## src/rtl/sync_pkg.sv

```systemverilog
// Shared constants and helpers for the input-conditioning blocks.
// Latency: n/a (package only).
// Backpressure: n/a; every user of these defaults ends up with the same synchronizer depth and filter setting.
package sync_pkg;

    // Three flops keep MTBF comfortable at typical core clock rates.
    localparam int SYNC_STAGES_DEFAULT   = 3;
    // Filtering is opt-in; plain synchronization is the common case.
    localparam int FILTER_CYCLES_DEFAULT = 0;

    // Ceiling log2; clog2(1) = 0, clog2(4) = 2, clog2(5) = 3.
    function automatic int clog2(input int value);
        int result;
        int rem;
        result = 0;
        rem    = value - 1;
        while (rem > 0) begin
            result = result + 1;
            rem    = rem >> 1;
        end
        return result;
    endfunction

    // Debounce counter width. It counts 0..F-1 and never needs fewer than one bit.
    function automatic int cnt_width(input int filter_cycles);
        return (clog2(filter_cycles) < 1) ? 1 : clog2(filter_cycles);
    endfunction

endpackage

```

## src/rtl/sync_debounce_if.sv

```systemverilog
// Bundles the per-channel level and strobe signals of the input conditioner.
// Latency: n/a (wiring only).
// Backpressure: none; data_i is sampled every cycle and the outputs are plain registered levels and strobes.
//   data_i : asynchronous inputs, driven by the master side
//   data_o : synchronized, filtered level
//   rise_o : one-cycle strobe when data_o goes 0->1
//   fall_o : one-cycle strobe when data_o goes 1->0
interface sync_debounce_if #(
    parameter int WIDTH = 1
);
    logic [WIDTH-1:0] data_i;
    logic [WIDTH-1:0] data_o;
    logic [WIDTH-1:0] rise_o;
    logic [WIDTH-1:0] fall_o;

    // Master drives the asynchronous inputs and consumes the conditioned result.
    modport master (
        output data_i,
        input  data_o,
        input  rise_o,
        input  fall_o
    );

    // Slave is the conditioner itself.
    modport slave (
        input  data_i,
        output data_o,
        output rise_o,
        output fall_o
    );
endinterface

```

## src/rtl/sync_debounce_channel.sv

```systemverilog
// Single-channel pulse filter: the level only follows a candidate that has differed from it for F consecutive cycles.
// Latency: F cycles from the candidate change to the level/strobe change, with level and strobes registered together.
// Backpressure: none; the candidate is evaluated every cycle.
//   clk, reset : clock and synchronous active-high reset
//   cand       : synchronized candidate level (the last sync-chain stage)
//   level      : filtered level register
//   rise, fall : one-cycle strobes, high in the cycle that level shows its new value
module debounce_channel
    import sync_pkg::*;
#(
    parameter int   F         = 1,
    parameter logic RESET_VAL = 1'b0
) (
    input  logic clk,
    input  logic reset,
    input  logic cand,
    output logic level,
    output logic rise,
    output logic fall
);

    localparam int             CW   = cnt_width(F);
    localparam logic [CW-1:0]  LAST = CW'(F - 1);

    logic [CW-1:0] cnt;
    logic [CW-1:0] cnt_next;
    logic          level_q;
    logic          level_next;
    logic          rise_q;
    logic          fall_q;

    // The counter runs only while the candidate disagrees with the level.
    // Any return to the level value clears it, so a change has to persist
    // for F uninterrupted cycles before it is accepted.
    always_comb begin
        level_next = level_q;
        cnt_next   = '0;
        if (cand != level_q) begin
            if (cnt == LAST) begin
                level_next = cand;
            end else begin
                cnt_next = cnt + CW'(1);
            end
        end
    end

    // Strobes come from the same next-state term as the level, so they are
    // aligned with the new level and cannot both be high at once.
    always_ff @(posedge clk) begin
        if (reset) begin
            level_q <= RESET_VAL;
            cnt     <= '0;
            rise_q  <= 1'b0;
            fall_q  <= 1'b0;
        end else begin
            level_q <= level_next;
            cnt     <= cnt_next;
            rise_q  <= level_next & ~level_q;
            fall_q  <= ~level_next & level_q;
        end
    end

`ifdef FORMAL
    initial begin
        level_q = RESET_VAL;
        cnt     = '0;
        rise_q  = 1'b0;
        fall_q  = 1'b0;
    end
`endif

    assign level = level_q;
    assign rise  = rise_q;
    assign fall  = fall_q;

endmodule

```

## src/rtl/sync_debounce.sv

```systemverilog
// Multi-channel conditioner for asynchronous inputs: a STAGES-deep synchronizer, an optional per-channel pulse filter, and rise/fall strobes.
// Latency: STAGES cycles unfiltered, STAGES+FILTER_CYCLES filtered; all outputs are registered.
// Backpressure: none; the inputs are sampled every cycle and the outputs are free-running levels and strobes.
//   clk, reset : clock and synchronous active-high reset
//   bus        : sync_debounce_if slave (data_i in; data_o, rise_o, fall_o out)
// Channels are independent of each other, so a multi-bit bus has to be Gray coded before it reaches this block.
module sync_debounce
    import sync_pkg::*;
#(
    parameter int               WIDTH         = 1,
    parameter int               STAGES        = SYNC_STAGES_DEFAULT,
    parameter logic [WIDTH-1:0] RESET_STATE   = '0,
    parameter int               FILTER_CYCLES = FILTER_CYCLES_DEFAULT
) (
    input  logic           clk,
    input  logic           reset,
    sync_debounce_if.slave bus
);

    // Fewer than two flops offers no metastability protection.
    if (STAGES < 2) begin : g_stages_check
        $error("sync_debounce: STAGES must be at least 2");
    end

    // sync_q[0] samples the pins; sync_q[STAGES-1] is the candidate level.
    logic [WIDTH-1:0] sync_q [STAGES];

    always_ff @(posedge clk) begin
        if (reset) begin
            for (int k = 0; k < STAGES; k++) begin
                sync_q[k] <= RESET_STATE;
            end
        end else begin
            sync_q[0] <= bus.data_i;
            for (int k = 1; k < STAGES; k++) begin
                sync_q[k] <= sync_q[k-1];
            end
        end
    end

`ifdef FORMAL
    initial begin
        for (int k = 0; k < STAGES; k++) begin
            sync_q[k] = RESET_STATE;
        end
    end
`endif

    if (FILTER_CYCLES == 0) begin : g_bypass
        // The candidate register is the output level. Its next value is
        // the stage before it, which lets the strobes land in the same
        // cycle as the level change.
        logic [WIDTH-1:0] rise_q;
        logic [WIDTH-1:0] fall_q;

        always_ff @(posedge clk) begin
            if (reset) begin
                rise_q <= '0;
                fall_q <= '0;
            end else begin
                rise_q <= sync_q[STAGES-2] & ~sync_q[STAGES-1];
                fall_q <= ~sync_q[STAGES-2] & sync_q[STAGES-1];
            end
        end

`ifdef FORMAL
        initial begin
            rise_q = '0;
            fall_q = '0;
        end
`endif

        assign bus.data_o = sync_q[STAGES-1];
        assign bus.rise_o = rise_q;
        assign bus.fall_o = fall_q;
    end else begin : g_filter
        logic [WIDTH-1:0] level_w;
        logic [WIDTH-1:0] rise_w;
        logic [WIDTH-1:0] fall_w;

        for (genvar i = 0; i < WIDTH; i++) begin : g_ch
            debounce_channel #(
                .F         (FILTER_CYCLES),
                .RESET_VAL (RESET_STATE[i])
            ) u_ch (
                .clk   (clk),
                .reset (reset),
                .cand  (sync_q[STAGES-1][i]),
                .level (level_w[i]),
                .rise  (rise_w[i]),
                .fall  (fall_w[i])
            );
        end

        assign bus.data_o = level_w;
        assign bus.rise_o = rise_w;
        assign bus.fall_o = fall_w;
    end

endmodule

```

## src/flat_wrapper.sv

```systemverilog
// flat-port wrapper written by rule: the top's interface ports become plain ports
module sync_debounce_flat import sync_pkg::*;
#(
    parameter int               WIDTH         = 1,
    parameter int               STAGES        = SYNC_STAGES_DEFAULT,
    parameter logic [WIDTH-1:0] RESET_STATE   = '0,
    parameter int               FILTER_CYCLES = FILTER_CYCLES_DEFAULT
)
  (clk, reset, bus_data_i, bus_data_o, bus_rise_o, bus_fall_o);
  sync_debounce_if #(.WIDTH(WIDTH)) bus_i ();
  input  logic clk;
  input  logic reset;
  input wire logic [$bits(bus_i.data_i)-1:0] bus_data_i;
  output wire logic [$bits(bus_i.data_o)-1:0] bus_data_o;
  output wire logic [$bits(bus_i.rise_o)-1:0] bus_rise_o;
  output wire logic [$bits(bus_i.fall_o)-1:0] bus_fall_o;
  assign bus_i.data_i = bus_data_i;
  assign bus_data_o = bus_i.data_o;
  assign bus_rise_o = bus_i.rise_o;
  assign bus_fall_o = bus_i.fall_o;
  sync_debounce #(.WIDTH(WIDTH), .STAGES(STAGES), .RESET_STATE(RESET_STATE), .FILTER_CYCLES(FILTER_CYCLES)) u_core (.clk(clk), .reset(reset), .bus(bus_i));
endmodule
```

## config.mk

```make
export PLATFORM = ihp-sg13g2
export DESIGN_NAME = sync_debounce_flat
export DESIGN_NICKNAME = d
export VERILOG_FILES = /design/src/rtl/sync_pkg.sv /design/src/rtl/sync_debounce_if.sv /design/src/rtl/sync_debounce_channel.sv /design/src/rtl/sync_debounce.sv /design/src/flat_wrapper.sv
export SDC_FILE = /design/constraint.sdc
export NUM_CORES = 1
export LEC_CHECK = 0
export BUFFER_PORTS_ARGS = -buffer_cell sg13g2_buf_2
export CAP_MARGIN = 20
export CELL_PAD_IN_SITES_DETAIL_PLACEMENT = 1
export CELL_PAD_IN_SITES_GLOBAL_PLACEMENT = 1
export CORE_AREA = 18 18 81 84
export DETAILED_ROUTE_END_ITERATION = 16
export DIE_AREA = 0 0 99 102
export PLACE_DENSITY = 0.3
export SYNTH_ARGS = -nofsm -noshare
export SYNTH_HDL_FRONTEND = slang
export SYNTH_SLANG_ARGS = --single-unit
```

## constraint.sdc

```tcl
create_clock -name clk -period 0.85 [get_ports clk]
set_clock_uncertainty 0.15 [all_clocks]
set_input_delay 0.17 -clock clk [delete_from_list [all_inputs] [get_ports clk]]
set_output_delay 0.17 -clock clk [all_outputs]
set_load 0.005 [all_outputs]
```

==> results of run 1 <==
[synthesized netlist by cell type]
| cell type | count |
|---|---|
| dfrbpq_1 | 5 |
| nor2b_1 | 2 |
| and2_1 | 1 |
| inv_1 | 1 |
| nor2b_2 | 1 |
| nor3_1 | 1 |
| tiehi | 1 |
[cell usage in the layout (no fill, tap or decap), drive strengths merged]
| cell | n |
|---|---|
| and2 | 1 |
| buf | 8 |
| dfrbpq | 5 |
| inv | 2 |
| nor2b | 3 |
| nor3 | 1 |
| tiehi | 5 |
[cell type report]
class,instances,area (µm²),share of cell area
Timing Repair Buffer,5,45.4,0.110
Clock inverter,1,5.44,0.0132
Multi-Input combinational cell,5,49.0,0.118
Tie cell,5,36.3,0.0877
Inverter,1,5.44,0.0132
Sequential cell,5,245,0.592
Clock buffer,3,27.2,0.0658
[per-stage QoR]
step                      instance area (µm²)  hold WS (ns)  setup WS, ns    util
after floorplan                           336        0.0728         0.248       -
after global placement                    381        0.0886         0.208  0.0950
after detailed placement                  381        0.0953         0.192  0.0950
after CTS                                 414       0.00900         0.115   0.103
after global routing                      414       0.00629        0.0895   0.103
final                                     414        0.0145         0.131   0.103
[cells by family after synthesis]
kind of cell  share of synthesized area
other cells                      0.0237
simple gates                      0.160
flops                             0.799
buf+inv                          0.0178
[metal layers]
metal / up-vias / global-route usage / part of all wire / wire length [µm]
Metal1: 60 / - / - / -
Metal2: 41 / 0.00987 / 0.31 / 147
Metal3: 0 / 0.0234 / 0.69 / 329
Metal4: 0 / 0 / 0 / 0
Metal5: - / 0 / 0 / 0
[power groups by stage]
stage / clock, mW / combinational (mW) / sequential, mW
finish: 0.134 / 0.0140 / 0.327
global placement: 0 / 0.0136 / 0.330
global route: 0.155 / 0.0159 / 0.327
floorplan: 0 / 0.00668 / 0.331
detailed placement: 0 / 0.0140 / 0.331
CTS: 0.143 / 0.0140 / 0.327
[registers in the layout, indices dropped and copies added (netlist names)]
register	count
u_core.bus.fall_o	1
u_core.bus.rise_o	1
u_core.sync_q	3
[final timing paths]
path	from	end	slack, ns	cells past startpoint
worst max register to register	u_core.sync_q[0][1]	u_core.bus.rise_o	0.21	2
worst max-delay path	u_core.sync_q[0][2]	bus_data_o	0.13	1
worst min-delay path	reset	u_core.sync_q[0][0]	0.01	2
worst min register to register	u_core.sync_q[0][1]	u_core.bus.fall_o	0.10	1
==> impl_metrics.env, run 1 <==
export IMPL_root_buffer="buf_2"
export IMPL_yosys_warnings=2
export IMPL_power_frac_comb=0.029
export IMPL_drv_fanout=0
export IMPL_grt_usage=0.00876
export IMPL_p_per_area_nw_per_um2=1150
export IMPL_drive_above_1_share=0.360
export IMPL_seq_power_share=0.688
export IMPL_drc=0
export IMPL_power_mw=0.475
export IMPL_antenna_found_initial=0
export IMPL_htree_levels=1
export IMPL_ant_nets=0
export IMPL_outcome="complete, no violations"
export IMPL_setup_viol=0
export IMPL_fp_dieH_um=102
export IMPL_synth_seq_cells=5
export IMPL_cts_setup_buffers=0
export IMPL_taps=0
export IMPL_end_kind="output pin"
export IMPL_area_growth_syn_to_layout_pct=34.9
export IMPL_first_global_vias=111
export IMPL_fin_crit_sh=0.846
export IMPL_slowest_stage="dfrbpq_1"
export IMPL_p_leak_nw=224
export IMPL_worst_pin_slew_ns=0.0758
export IMPL_synth_top_area_cell="dfrbpq_1"
export IMPL_worstPathRequired_ns=0.53
export IMPL_cpPeakStageDelay_ns=0.18
export IMPL_finalNonFillerCells=25
export IMPL_grt_pass1_wl_um=669
export IMPL_clkSinkCount=5
export IMPL_max_cap_violations=0
export IMPL_relSlewSlack=0.970
export IMPL_dpl_cell_count=21
export IMPL_die_area_um2=10100
export IMPL_synth_distinct_cells=7
export IMPL_arrival_ns=0.40
export IMPL_num_vias=101
export IMPL_synth_area_um2=307
export IMPL_drt_iter0_drc=1
export IMPL_ioPinCount=6
export IMPL_timing_setup_tns_ns=0
export IMPL_cpLargestDelayFamily="flip-flops"
export IMPL_via_per_inst=4.04
export IMPL_worstSetupPathType="reg2out"
export IMPL_synthCells=12
export IMPL_cts_buffers=3
export IMPL_hold_class="in2reg"
export IMPL_synth_top_area_share=0.799
export IMPL_p_int_mw=0.406
export IMPL_syn_area_per_cell_um2=25.6
export IMPL_peakVddDrop_mv=1.80
export IMPL_rsz0062_at_grt="false"
export IMPL_drt_total_wl_um=477
export IMPL_tritoncts="done"
export IMPL_path_buf_inv=1
export IMPL_synth_area_top_cells="dfrbpq_1 80%, nor2b_1 5.9%, nor2b_2 4.1%, and2_1 3.0%, nor3_1 3.0%"
export IMPL_row_count=17
export IMPL_grt_start_max_net_pins=5
export IMPL_path_clk_slew_ns=0.04
export IMPL_grt_overflow_total=0
export IMPL_hold_viol_final=0
export IMPL_num_antenna_cells=0
export IMPL_wl_per_cell_um=19.1
export IMPL_hpwl_um=380
export IMPL_crit_fanout=2
export IMPL_power_switching_mw=0.0690
export IMPL_maxSlewViolCount=0
export IMPL_hold_buffers=0
export IMPL_min_period_ns=0.719
export IMPL_gp_congestion=0.489
export IMPL_switching_share=0.145
export IMPL_insertion_delay_ns=0.14
export IMPL_numPortBuffers=5
export IMPL_core_um2=4010
export IMPL_ys_seq_area_frac=0.799
export IMPL_startpoint_type="register"
export IMPL_cts_buffer_depth=2
export IMPL_fmax_mhz=1390
export IMPL_first_pass_iters=2
export IMPL_start_util=0.0765
export IMPL_pwr_share_clk=0.283
export IMPL_fillCellCount=312
export IMPL_path_cells="buf_2"
export IMPL_cts_resized=0
export IMPL_nNetsFinal=29
export IMPL_die_w_um=99
Power figures use the tool's default switching activity.
==> run 2, diff against run 1 <==
==> constraint.sdc (replaced) <==
create_clock -name clk -period 0.8 [get_ports clk]
set_clock_uncertainty 0.15 [all_clocks]
set_input_delay 0.16 -clock clk [delete_from_list [all_inputs] [get_ports clk]]
set_output_delay 0.16 -clock clk [all_outputs]
set_load 0.005 [all_outputs]
==> impl_metrics.env, run 2 (synthesis results as in run 1) <==
export IMPL_num_antenna_cells=0
export IMPL_pwr_share_clk=0.283
export IMPL_drt_iter0_drc=3
export IMPL_gp_congestion=0.489
export IMPL_nNetsFinal=30
export IMPL_post_place_ws_ns=0.152
export IMPL_whs_endpoint="u_core.sync_q[0][1]"
export IMPL_whs_ns=0.00497
export IMPL_taps=0
export IMPL_wl_metal2_um=190
export IMPL_worstSetupPathType="in2reg"
export IMPL_via_per_inst=3.77
export IMPL_crit_fanout=4
export IMPL_maxSlewViolCount=0
export IMPL_worst_pin_slew_ns=0.0758
export IMPL_seq_area_um2=245
export IMPL_metal4WireLength_um=0
export IMPL_fmax_mhz=1270
export IMPL_drt_total_wl_um=516
export IMPL_p_per_area_nw_per_um2=1180
export IMPL_tritoncts="done"
export IMPL_end_kind="register"
export IMPL_power_frac_comb=0.035
export IMPL_root_buffer="buf_2"
export IMPL_htree_levels=1
export IMPL_outcome="complete, no violations"
export IMPL_cts_buffer_depth=2
export IMPL_first_global_vias=130
export IMPL_seq_power_share=0.682
export IMPL_rrSetupSlack_ns=0.16
export IMPL_ant_nets=0
export IMPL_power_mw=0.510
export IMPL_max_cap_violations=0
export IMPL_wl_per_cell_um=19.8
export IMPL_postLayoutCellArea_um2=430
export IMPL_drv_fanout=0
export IMPL_rr_startpoint="u_core.sync_q[0][1]"
export IMPL_layout_common_cells="8 x buf_2, 5 x dfrbpq_1, 5 x tiehi, 2 x nor2b_1, 2 x inv_1"
export IMPL_num_vias=98
export IMPL_start_util=0.0765
export IMPL_switching_share=0.148
export IMPL_setup_viol=0
export IMPL_fin_crit_sh=0.986
export IMPL_ff2ff_path_depth=2
export IMPL_first_pass_iters=2
export IMPL_die_area_um2=10100
export IMPL_path_clk_slew_ns=0.04
export IMPL_p_int_mw=0.434
export IMPL_arrival_ns=0.67
export IMPL_relSlewSlack=0.970
export IMPL_dpl_cell_count=21
export IMPL_grt_pass1_wl_um=763
export IMPL_peakVddDrop_mv=1.34
export IMPL_cts_buffers=3
export IMPL_clkSinkCount=5
export IMPL_hold_viol_final=0
export IMPL_fp_dieH_um=102
export IMPL_hp_start="reset"
export IMPL_multiInputGateArea_um2=49.0
export IMPL_grt_usage=0.00949
export IMPL_final_common_cell="buf_2"
export IMPL_placed_area_um2=381
export IMPL_fin_util=0.107
export IMPL_timing_setup_tns_ns=0
export IMPL_hold_class="in2reg"
export IMPL_startpoint_type="input pin"
export IMPL_insertion_delay_ns=0.14
export IMPL_route_metal3_wl_um=326
export IMPL_grt_overflow_total=0
export IMPL_rsz0062_at_grt="false"
export IMPL_min_period_ns=0.789
export IMPL_core_um2=4010
export IMPL_grt_start_max_net_pins=5
export IMPL_area_growth_syn_to_layout_pct=40.2
export IMPL_power_switching_mw=0.0753
export IMPL_hold_path_depth=2
export IMPL_drive_above_1_share=0.346
export IMPL_largest_reg_flops=3
export IMPL_worstPathRequired_ns=0.68
export IMPL_p_leak_nw=223
export IMPL_hpwl_um=380
export IMPL_fillCellCount=312
export IMPL_antenna_found_initial=0
export IMPL_fin_ws_ns=0.0108
export IMPL_die_w_um=99
export IMPL_numPortBuffers=5
export IMPL_timing_rr_end="u_core.bus.rise_o"
export IMPL_drc=0
export IMPL_finalNonFillerCells=26
export IMPL_cts_setup_buffers=0
export IMPL_regMostFlops="u_core.sync_q"
export IMPL_row_count=17
export IMPL_ioPinCount=6
## run 2: cell types whose count changed in the layout (fill, tap and decap cells not counted)
cell / previous run / this run
dlygate4sd3_1: 0 / 1
## run 2: what timing repair did
| action | 4_1_cts | 5_1_grt |
|---|---|---|
| endpoints found under the hold margin | 1 | 0 |
| gates resized for setup | 0 | 0 |
| hold buffers | 2 | 0 |
| setup endpoints to repair | 0 | 1 |
## run 2: area by class of cell
class                           count  share of cell area
Timing Repair Buffer                6               0.143
Inverter                            1              0.0127
Clock buffer                        3              0.0633
Sequential cell                     5               0.570
Tie cell                            5              0.0844
Multi-Input combinational cell      5               0.114
Clock inverter                      1              0.0127
## run 2: how the worst max path moves through the flow
| stage | startpoint | to | slack (ns) | depth (start not counted) |
|---|---|---|---|---|
| final | reset | u_core.sync_q[0][0] | 0.01 | 3 |
| after global routing | reset | u_core.sync_q[0][0] | 0.006 | 3 |
| after CTS | reset | u_core.sync_q[0][1] | 0.02 | 3 |
| after detailed placement | reset | u_core.bus.rise_o | 0.15 | 3 |
| after global placement | reset | u_core.bus.rise_o | 0.17 | 3 |
| after floorplan | u_core.sync_q[0][1] | u_core.bus.rise_o | 0.20 | 2 |
## run 2: layer usage
metal | vias to the layer above | GRT usage | share of wire
Metal1 | 62 | - | -
Metal5 | - | 0 | 0
Metal2 | 36 | 0.0127 | 0.37
Metal3 | 0 | 0.0238 | 0.63
Metal4 | 0 | 0 | 0
## run 2: worst max-delay path, stage by stage
cell and delay (ns):
buf_2 0.07, dlygate4sd3_1 0.38, nor2b_1 0.05
## run 2: power groups by stage
stage | Clock [mW] | Combinational, mW | Sequential (mW)
global route | 0.166 | 0.0203 | 0.347
detailed placement | 0 | 0.0149 | 0.351
CTS | 0.152 | 0.0205 | 0.347
global placement | 0 | 0.0144 | 0.351
floorplan | 0 | 0.00709 | 0.351
finish | 0.144 | 0.0179 | 0.347
